===== src/rtl/rr_arbiter4.sv =====
// Four-requester round-robin arbiter driving the select of a shared 4:1 datapath mux.
// Grants are held until done, withdrawal or a MAX_HOLD-cycle timeout.
module rr_arbiter4 #(
    parameter int unsigned MAX_HOLD = 16
) (
    input  logic       clk,
    input  logic       reset,
    input  logic [3:0] req_i,
    input  logic       done_i,
    output logic [3:0] grant_o,
    output logic [1:0] select_o,
    output logic       busy_o,
    output logic       timeout_o
);

    localparam int unsigned CntW = $clog2(MAX_HOLD) + 1;
    localparam logic [CntW-1:0] HoldLast = CntW'(MAX_HOLD - 1);

    typedef enum logic [0:0] {StIdle, StGrant} state_e;

    state_e          state;
    logic [1:0]      last;
    logic [CntW-1:0] hold_cnt;

    logic [1:0] winner;
    logic       any_req;

    // Scan from the requester after the last winner so priority rotates.
    always_comb begin
        winner  = 2'd0;
        any_req = 1'b0;
        for (int i = 1; i <= 4; i++) begin
            logic [1:0] idx;
            idx = last + 2'(i);
            if (!any_req && req_i[idx]) begin
                winner  = idx;
                any_req = 1'b1;
            end
        end
    end

    always_ff @(posedge clk) begin
        if (reset) begin
            state     <= StIdle;
            grant_o   <= 4'b0000;
            select_o  <= 2'd0;
            busy_o    <= 1'b0;
            timeout_o <= 1'b0;
            last      <= 2'd3;
            hold_cnt  <= '0;
        end else begin
            timeout_o <= 1'b0;
            unique case (state)
                StIdle: begin
                    if (any_req) begin
                        state    <= StGrant;
                        grant_o  <= 4'b0001 << winner;
                        select_o <= winner;
                        busy_o   <= 1'b1;
                        last     <= winner;
                        hold_cnt <= '0;
                    end
                end
                StGrant: begin
                    // select_o is kept on release so the mux output stays stable.
                    if (done_i || !req_i[select_o]) begin
                        state   <= StIdle;
                        grant_o <= 4'b0000;
                        busy_o  <= 1'b0;
                    end else if (hold_cnt == HoldLast) begin
                        state     <= StIdle;
                        grant_o   <= 4'b0000;
                        busy_o    <= 1'b0;
                        timeout_o <= 1'b1;
                    end else begin
                        hold_cnt <= hold_cnt + 1'b1;
                    end
                end
                default: state <= StIdle;
            endcase
        end
    end

endmodule


===== config.mk =====
export PLATFORM = asap7
export DESIGN_NAME = rr_arbiter4
export DESIGN_NICKNAME = d
export VERILOG_FILES = /design/src/rtl/rr_arbiter4.sv
export SDC_FILE = /design/constraint.sdc
export NUM_CORES = 1
export LEC_CHECK = 0
export ABC_CLOCK_PERIOD_IN_PS = 181
export BUFFER_PORTS_ARGS = -buffer_cell BUFx2_ASAP7_75t_R
export CORE_ASPECT_RATIO = 0.9
export CORE_MARGIN = 1.2
export CORE_UTILIZATION = 55
export CORNER = BC
export CTS_CLUSTER_DIAMETER = 15
export DETAILED_ROUTE_END_ITERATION = 8
export PLACE_DENSITY = 0.86
export SLEW_MARGIN = 20
export SYNTH_ARGS = -nofsm -noshare
export SYNTH_HDL_FRONTEND = slang
export SYNTH_SLANG_ARGS = --single-unit

===== constraint.sdc =====
# times in ps, capacitances in fF
create_clock -name clk -period 181 [get_ports clk]
set_input_delay 36.2 -clock clk [delete_from_list [all_inputs] [get_ports clk]]
set_output_delay 36.2 -clock clk [all_outputs]
set_load 1 [all_outputs]

# Word level (Yosys, flattened, before mapping)
# Index checks and enable logic that the tools add are counted.
# totals
reg_bits	16
latch_bits	0
mem_bits_rw	0
romBits	0
in_bits	7
n_memories	0
# op_classes
addsub	4
multipliers	0
div_mod_pow	0
n_lt_le_gt_ge	5
eq_ne	5
shifts	1
muxes	35
n_bitwise	1
reduce_logical	12
# op_table
operator	count
$mux W1	16
$lt A2 B3 Y1 const B	5
$mux W5	3
$mux W4	3
$bmux W1 S2	5
$pmux W5 S2	1
$mux W2	4
$pmux W4 S2	1
$ne A2 B2 Y1 const B	3
$add A5 B1 Y5 const B	1
$eq A5 B4 Y1 const B	1
$add A2 B2 Y2 const B	2
$logic_not A1 Y1	4
$pmux W1 S2	2
$reduce_and A2 Y1	2
$shl A1 B2 Y4 const A	1
$logic_and A1 B1 Y1	3
$ne A3 B1 Y1 const B	1
$reduce_and A3 Y1	1
$reduce_or A3 Y1	1
$add A2 B1 Y2 const B	1
$logic_or A1 B1 Y1	1
$not A1 Y1	1

# Longest topological paths before layout
# Gate-level depths: netlist of run 1.
# depth
depth_word	16
mapped_depth	6
ltp_nobuf	6

# Worst setup path before layout of run 1
# OpenSTA, ideal clock, no wires.
# synth_timing
path_kind	register to register
startpoint	register state
endpoint	register grant_o[0]
t_arrival_ps	156.4
setup_slack_ps	9.6
path_stages_with_launch	6
path_buffers	0
path_cell_list	DFFHQNx1 -> OR3x2 -> OAI22x1 -> AO22x2 -> AND3x1 -> AO21x2
# synth_between
elab_chain_len	3
# synth_rtl
item	line	rtl
start, declared	21	state_e state;
start signal, assigned	44	state <= StIdle;
start signal, assigned	56	state <= StGrant;
start signal, assigned	67	state <= StIdle;
$not A1 Y1 (no source line)	--	
$ne A2 B2 Y1 (no source line)	--	
$reduce_and A2 Y1 (no source line)	--	
end signal, assigned	57	grant_o <= 4'b0001 << winner;
end, declared	10	output logic [3:0] grant_o,
# Parallel ways exist; a longest one is shown, timed or not.
# A chain may end at the register's enable or synchronous reset.

# Worst setup path after layout of run 1
# layout_timing
startpoint	register select_o[0]
endpoint	register hold_cnt[3]
# layout_between
elab_chain_len	6
# layout_rtl
item	line	rtl
start, declared	11	output logic [1:0] select_o,
start signal, assigned	58	select_o <= winner;
$bmux W1 S2	66	if (done_i || !req_i[select_o]) begin
$mux W1 (implied by the code)	66	
$logic_not A1 Y1	66	
$logic_or A1 B1 Y1	66	
$ne A2 B2 Y1 (no source line)	--	
$reduce_and A3 Y1 (no source line)	--	
end signal, assigned	76	hold_cnt <= hold_cnt + 1'b1;
end, declared	23	logic [CntW-1:0] hold_cnt;
# Every way passes these cells. The select of a mux whose other input is x is not followed.

==> results.cfg, run 1 <==
[detailed_routing]
wl_per_cell_microns = 1.41
drc = 0
drtIter0Drc = 2
ant_nets = 0
vias = 892
wl_microns = 208
first_pass_iters = 2
viasPerCell = 6.07

[timing]
clock_skew_ps = 2.20
finalCritPeriodShare = 0.948
relSlewSlack = 0.849
worst_pin_slew_ps = 48.4
rsz0062_at_grt = no
final-hold-violation-count = 0
max_freq_mhz = 5830
fin_setup_tns_ps = 0
min_period_ps = 172
setup_viol = 0
slew_viol_final = 0

[global_routing]
grt.overflow.total = 0
grt_max_degree = 11
grt_pass1_vias = 844
track_usage = 0.0556
grt_pass1_wl_microns = 341

[clock_network]
post_cts_resized = 0
cts_hold_buf = 0
cts_max_level = 1
cts.clk_slew.worst_paths_ps = 19
post-cts-setup-buffers = 0
cts_sinks = 16
worst_skew_pair.late_latency_ps = 31
clockBufferDepth = 2
clock-root-buffer = BUFx2
cts_tree = done
numCtsBuffers = 3

[synth]
synth_compound_area_frac = 0.250
syn_area_sq_um = 12.0
seq_area_frac_synth = 0.388
synth_cell_types = 27
async_flop_share = 0
syn_nets = 103
yosys_warnings = 1
ys_ff_latch = 16
yosys.area_share.xor_xnor = 0
synth_simple_gate_area_frac = 0.287
synth-adder-area-share = 0
synth_flop_cell = DFFHQNx1
syn_inst = 96
postSynthAreaPerCell_sq_um = 0.125
synth_comb_area_leader = simple AND/OR/NAND/NOR gates

[place]
hpwl_microns = 165
port_buffers = 14
gp_congestion = 0.472

[power_and_ir_drop]
power.density_nw_per_um2 = 20500
p_leak_nw = 8.64
vdd_drop_max_mv = 8.34

[worst_setup_path]
critPathMaxFanout = 6
slowest_stage = DFFHQNx1
crit_family = compound AO/OA/AOI/OAI gates
required_ps = 202
cp_cell_sequence = NAND2x1 > OA21x2 > OAI22x1 > AND2x2 > OA21x2 > AOI221x1
critPathMaxStageDelay_ps = 55
path_common_cell = OA21x2
worst-setup-path-type = reg2reg
r2r_slack_ps = 9
critPathCaptureType = flip-flop
worstReg2RegEnd = hold_cnt[3]
arrival_ps = 193
cp_num_buf_inv = 0
cp-start-kind = flip-flop
rr_startpoint = select_o[0]
reg2reg_depth = 6

[run_status]
status = complete, no violations

[die]
coreArea_sq_um = 19.7
die_w_microns = 7.33
die_h_microns = 6.84
design.portCount = 15
std_cell_rows = 15
start_util = 0.611
die_area_sq_um = 50.1

[finish]
most-common-layout-cells = BUFx2 (17), INVx1 (16), DFFHQNx1 (16)
final_common_cell = BUFx2
drive_gt1_frac = 0.410
fill_cells = 102
multi_input_comb_area_sq_um = 6.46
nets = 126
seq_area_sq_um = 4.67
diodes = 0
areaGrowthSynthToFinish_pct = 20.2
final_core_util = 0.735

[min_path]
holdPathEnd = select_o[1]
hold_start = reset
hold_class = in2reg
holdPathStages = 2

[flow_run]
maxCapViolCount = 0
==> area by class of cell <==
cell class / count / share of cell area
timing repair buffer: 19 / 0.101
multi-input combinational: 62 / 0.447
tap: 30 / 0.0605
inverter: 17 / 0.0544
sequential: 16 / 0.323
clock buffer: 3 / 0.0151
==> cell families (layout without fill, tap and decap cells) <==
logic type      Yosys count  in the layout
compound gates           26             26
buf+inv                  18             39
flops                    16             16
simple gates             36             36
==> through the flow <==
stage          hold slack [ps]  power, mW  cell area, sq um  std cells  worst slack, ps
5_1_grt                   20.3      0.306              14.5        147             3.03
2_1_floorplan             42.7      0.218              12.0         96             9.62
4_1_cts                   20.6      0.297              14.5        147             9.94
3_3_place_gp              44.4      0.238              14.2        144             7.97
6_report                  20.4      0.296              14.5        147             9.38
3_5_place_dp              44.5      0.239              14.2        144             6.65
==> cell usage after synthesis (2+ instances only) <==
master    instances  area (sq um)
OR3x2             2         0.204
OA211x2           4         0.467
AND3x1            3         0.262
OR3x1             4         0.350
AND2x2            4         0.350
OA21x2            7         0.714
INVx1            16         0.700
AO21x1            3         0.262
NAND2x1           5         0.437
NAND2x2           2         0.292
NOR2x1           11         0.962
OAI21x1           2         0.233
DFFHQNx1         16          4.67
AO32x1            4         0.467
==> sequential cells by signal, summed over array words and instances, names as in the netlist <==
signal,cells
busy_o,1
grant_o,4
hold_cnt,5
last,2
select_o,2
state,1
timeout_o,1
==> routing by layer <==
layer,share of wire,global-route usage,wire length [microns]
M6,0,0,0
M2,0.39,0.114,82
M4,0.12,0.0225,24
M5,0.029,0.0209,6
M3,0.45,0.113,94
M7,0,0,0
==> how the worst max path moves through the flow <==
stage,from,endpoint,slack [ps],cells past startpoint
CTS,select_o[0],hold_cnt[3],10,6
floorplan,state,grant_o[0],10,5
detailed placement,req_i[3],grant_o[0],7,7
finish,select_o[0],hold_cnt[3],9,6
global route,select_o[0],hold_cnt[3],3,6
global placement,req_i[3],grant_o[0],8,7
==> where the power goes <==
part           total (mW)  switching (mW)  leakage (nW)  internal, mW
Combinational      0.0811          0.0408          5.95        0.0403
Clock              0.0619          0.0393         0.130        0.0226
Sequential          0.153         0.00750          2.56         0.146
Power figures use the tool's default switching activity.
==> run 2, diff against run 1 <==
REMOVE_ABC_BUFFERS = 1   (was not set)
==> run 2 against run 1 <==
Register-to-register slack barely moved. Sequential share of layout area did not move. First-iteration DRC count rose to 6.5 times the previous value. Wire length fell by 2.4%. Via count fell by 3.3%. Largest power group unchanged. Worst setup slack got worse by 0.51 ps. Global-route usage fell by 0.080 points. Maximum frequency fell by 0.30%. Largest cell class unchanged.
==> results.cfg, run 2 (synthesis gave the netlist of run 1 again) <==
[run_status]
status = complete, no violations

[timing]
min_period_ps = 172
relSlewSlack = 0.854
setup_viol = 0
rsz0062_at_grt = no
fin_setup_tns_ps = 0
clock_skew_ps = 1.94
final-hold-violation-count = 0
slew_viol_final = 0
worst_pin_slew_ps = 46.6
finalCritPeriodShare = 0.951
max_freq_mhz = 5810

[finish]
largest_register = hold_cnt
diodes = 0
areaGrowthSynthToFinish_pct = 20.2
reg_top3 = hold_cnt x5, grant_o x4
multi_input_comb_area_sq_um = 6.46
seq_area_sq_um = 4.67
fill_cells = 105
nets = 126
final_common_cell = BUFx2
most-common-layout-cells = BUFx2 (17), INVx1 (16), DFFHQNx1 (16)
final_core_util = 0.735
final_cell_area_sq_um = 14.5
drive_gt1_frac = 0.410
largest_reg_flops = 5

[min_path]
hold_start = reset
holdPathEnd = select_o[1]
hold_class = in2reg
holdPathStages = 2

[detailed_routing]
drc = 0
ant_nets = 0
viasPerCell = 5.87
wl_per_cell_microns = 1.38
first_pass_iters = 3
vias = 863
drtIter0Drc = 13
wl_microns = 203

[die]
die_area_sq_um = 50.1
coreArea_sq_um = 19.7
die_w_microns = 7.33
design.portCount = 15
die_h_microns = 6.84
start_util = 0.611
std_cell_rows = 15

[clock_network]
clockBufferDepth = 2
clock-root-buffer = BUFx2
cts_tree = done
cts_hold_buf = 0
worst_skew_pair.late_latency_ps = 31
post_cts_resized = 0
cts_max_level = 1
cts_sinks = 16
numCtsBuffers = 3
post-cts-setup-buffers = 0
cts.clk_slew.worst_paths_ps = 19

[worst_setup_path]
arrival_ps = 193
r2r_slack_ps = 9
critPathMaxFanout = 6
cp-start-kind = flip-flop
worst-setup-path-type = reg2reg
worstReg2RegEnd = hold_cnt[3]
critPathCaptureType = flip-flop
rr_startpoint = select_o[0]
reg2reg_depth = 6
required_ps = 201

[flow_run]
maxCapViolCount = 0

[power_and_ir_drop]
vdd_drop_max_mv = 6.19
power.density_nw_per_um2 = 20400
swShare = 0.294
switchingPower_mw = 0.0869
p_leak_nw = 8.64
pwr-share-comb = 0.275
pwr-share-clk = 0.208
intPower_mw = 0.209
seq_power_share = 0.518

[global_routing]
grt.overflow.total = 0
track_usage = 0.0548
grt_max_degree = 11
grt_pass1_wl_microns = 338
grt_pass1_vias = 813

[place]
place_area_sq_um = 14.2
port_buffers = 14
gp_congestion = 0.467
hpwl_microns = 161
## run 2: area by class of cell
| class | instances | area share |
|---|---|---|
| Multi-Input combinational cell | 62 | 0.447 |
| Inverter | 17 | 0.0544 |
| Timing Repair Buffer | 19 | 0.101 |
| Sequential cell | 16 | 0.323 |
| Tap cell | 30 | 0.0605 |
| Clock buffer | 3 | 0.0151 |
## run 2: stage by stage
step           total power, mW  hold WS (ps)  setup slack [ps]  std cells
2_1_floorplan            0.216          32.5              9.62         95
3_3_place_gp             0.238          45.0              8.15        144
3_5_place_dp             0.239          44.9              5.33        144
4_1_cts                  0.296          21.4              8.83        147
5_1_grt                  0.305          21.4             0.989        147
6_report                 0.296          21.8              8.87        147
## run 2: how the worst max path moves through the flow
stage                             end        start  slack [ps]  cells past startpoint
after floorplan            grant_o[0]        state          10                      5
after global placement     grant_o[0]     req_i[3]           8                      7
after detailed placement   grant_o[0]     req_i[3]           5                      7
after CTS                 hold_cnt[3]  select_o[0]           9                      6
after global routing      hold_cnt[3]  select_o[0]           1                      6
final                     hold_cnt[3]  select_o[0]           9                      6
## run 2: metal layers
metal  wire, microns  global-route usage  part of all wire
M2                82               0.125              0.40
M3                94               0.105              0.46
M4                22              0.0216              0.11
M5                 4              0.0145             0.020
M6                 0                   0                 0
M7                 0                   0                 0
## run 2: worst max-delay path: stages (launching register included)
cell and delay (ps):
DFFHQNx1 54, NAND2x1 17, OA21x2 18, OAI22x1 17
AND2x2 22, OA21x2 19, AOI221x1 11
## run 2: power groups by stage
| stage | clock network (mW) | registers (mW) | logic (mW) |
|---|---|---|---|
| global route | 0.0663 | 0.154 | 0.0852 |
| detailed placement | 0 | 0.158 | 0.0808 |
| CTS | 0.0619 | 0.153 | 0.0813 |
| finish | 0.0613 | 0.153 | 0.0811 |
| global placement | 0 | 0.158 | 0.0802 |
| floorplan | 0 | 0.159 | 0.0568 |
==> run 3, diff against run 2 <==
ABC_CLOCK_PERIOD_IN_PS = 190   (was 181)
clock period = 190 ps   (was 181 ps; I/O delays follow)
==> run 3 against run 2 <==
Clock skew is 0.11 ps lower. Sequential cell count stayed put. Global-route usage is 0.14 points lower. Count of clock-buffer cells in the layout stayed put. Worst setup slack better by 11 ps. Design area is 1.2% lower. Wire length stayed put. Sequential share of layout area is 0.40 points higher. Maximum frequency is 0.90% higher. Non-clock buffer count is 2 lower. Total power is 5.3% lower.
==> results.cfg, run 3 (synthesis gave the netlist of run 1 again) <==
[die]
design.portCount = 15
std_cell_rows = 15
die_w_microns = 7.33
start_util = 0.611
die_area_sq_um = 50.1
coreArea_sq_um = 19.7
die_h_microns = 6.84

[clock_network]
cts_hold_buf = 0
post_cts_resized = 0
cts.clk_slew.worst_paths_ps = 19
clockBufferDepth = 2
worst_skew_pair.late_latency_ps = 31
cts_tree = done
post-cts-setup-buffers = 0
numCtsBuffers = 3
cts_sinks = 16
cts_max_level = 1
clock-root-buffer = BUFx2

[power_and_ir_drop]
power.density_nw_per_um2 = 19600
p_leak_nw = 8.51
vdd_drop_max_mv = 5.94
power_mw = 0.280

[timing]
worst_pin_slew_ps = 47.7
final-hold-violation-count = 0
rsz0062_at_grt = no
min_period_ps = 171
hold_slack_ps = 24.8
fin_setup_tns_ps = 0
relSlewSlack = 0.851
clock_skew_ps = 1.82
finalCritPeriodShare = 0.898
max_freq_mhz = 5860
slew_viol_final = 0
setup_viol = 0

[place]
dp_cells = 142
port_buffers = 14
hpwl_microns = 161
gp_congestion = 0.456

[global_routing]
grtUsagem2 = 0.121
grt_pass1_vias = 798
grt.overflow.total = 0
grt_max_degree = 11
grt_busiest_layer = M2
grt_pass1_wl_microns = 330
track_usage = 0.0534
m4_usage = 0.0173
grt_util_m3 = 0.101

[finish]
nets = 124
final_common_cell = BUFx2
reg_top3 = hold_cnt x5, grant_o x4
multi_input_comb_area_sq_um = 6.46
most-common-layout-cells = BUFx2 (17), INVx1 (16), DFFHQNx1 (16)
largest_reg_flops = 5
largest_register = hold_cnt
seq_area_sq_um = 4.67
fill_cells = 112
drive_gt1_frac = 0.400
layoutNonFillerInstCount = 145
diodes = 0
areaGrowthSynthToFinish_pct = 18.8

[worst_setup_path]
critPathMaxStageDelay_ps = 55
crit_family = compound AO/OA/AOI/OAI gates
worst-setup-path-type = reg2reg
arrival_ps = 191
cp_cell_sequence = NAND2x1 > OA21x2 > OAI22x1 > AND2x2 > OA21x2 > AOI221x1
critPathCaptureType = flip-flop
cp-start-kind = flip-flop
r2r_slack_ps = 19
path_common_cell = OA21x2
required_ps = 211
critPathMaxFanout = 6
cp_num_buf_inv = 0
slowest_stage = DFFHQNx1

[detailed_routing]
viasPerCell = 6.20
drtIter0Drc = 0
wl_per_cell_microns = 1.40
wl_microns = 203
vias = 899
ant_nets = 0
first_pass_iters = 1
drc = 0

[run_status]
status = complete, no violations

[flow_run]
maxCapViolCount = 0

[min_path]
hold_class = in2reg
run 3: cell count changes in the layout (fill, tap and decap cells not counted), sizes merged:
cell  delta
BUF      -2
run 3: metrics by stage:
stage          instance area [sq um]  setup slack, ps  utilization
2_1_floorplan                   11.9             18.6            -
3_3_place_gp                    14.1             11.7        0.715
3_5_place_dp                    14.1             9.29        0.715
4_1_cts                         14.3             20.2        0.726
5_1_grt                         14.3             13.0        0.726
6_report                        14.3             19.4        0.726
run 3: layout make-up:
type,instances,area share
multi-input cells,62,0.452
well taps,30,0.0612
inverters,17,0.0551
flip-flops and latches,16,0.327
clock buffers,3,0.0153
repair buffers,17,0.0898
run 3: power breakdown:
part | total [mW] | internal, mW | switching [mW] | leakage (nW)
clock network | 0.0584 | 0.0215 | 0.0368 | 0.130
registers | 0.147 | 0.139 | 0.00809 | 2.56
logic | 0.0745 | 0.0366 | 0.0379 | 5.82
run 3: worst paths after layout:
check	startpoint	depth (start not counted)	end
max reg2reg	select_o[0]	6	hold_cnt[3]
min reg2reg	hold_cnt[4]	1	hold_cnt[4]
max	select_o[0]	6	hold_cnt[3]
min	reset	2	select_o[1]
run 3: metal layers:
layer,wire (microns),vias up
M1,-,364
M2,89,484
M5,7,0
M7,0,-
M3,92,40
M6,0,0
M4,14,11
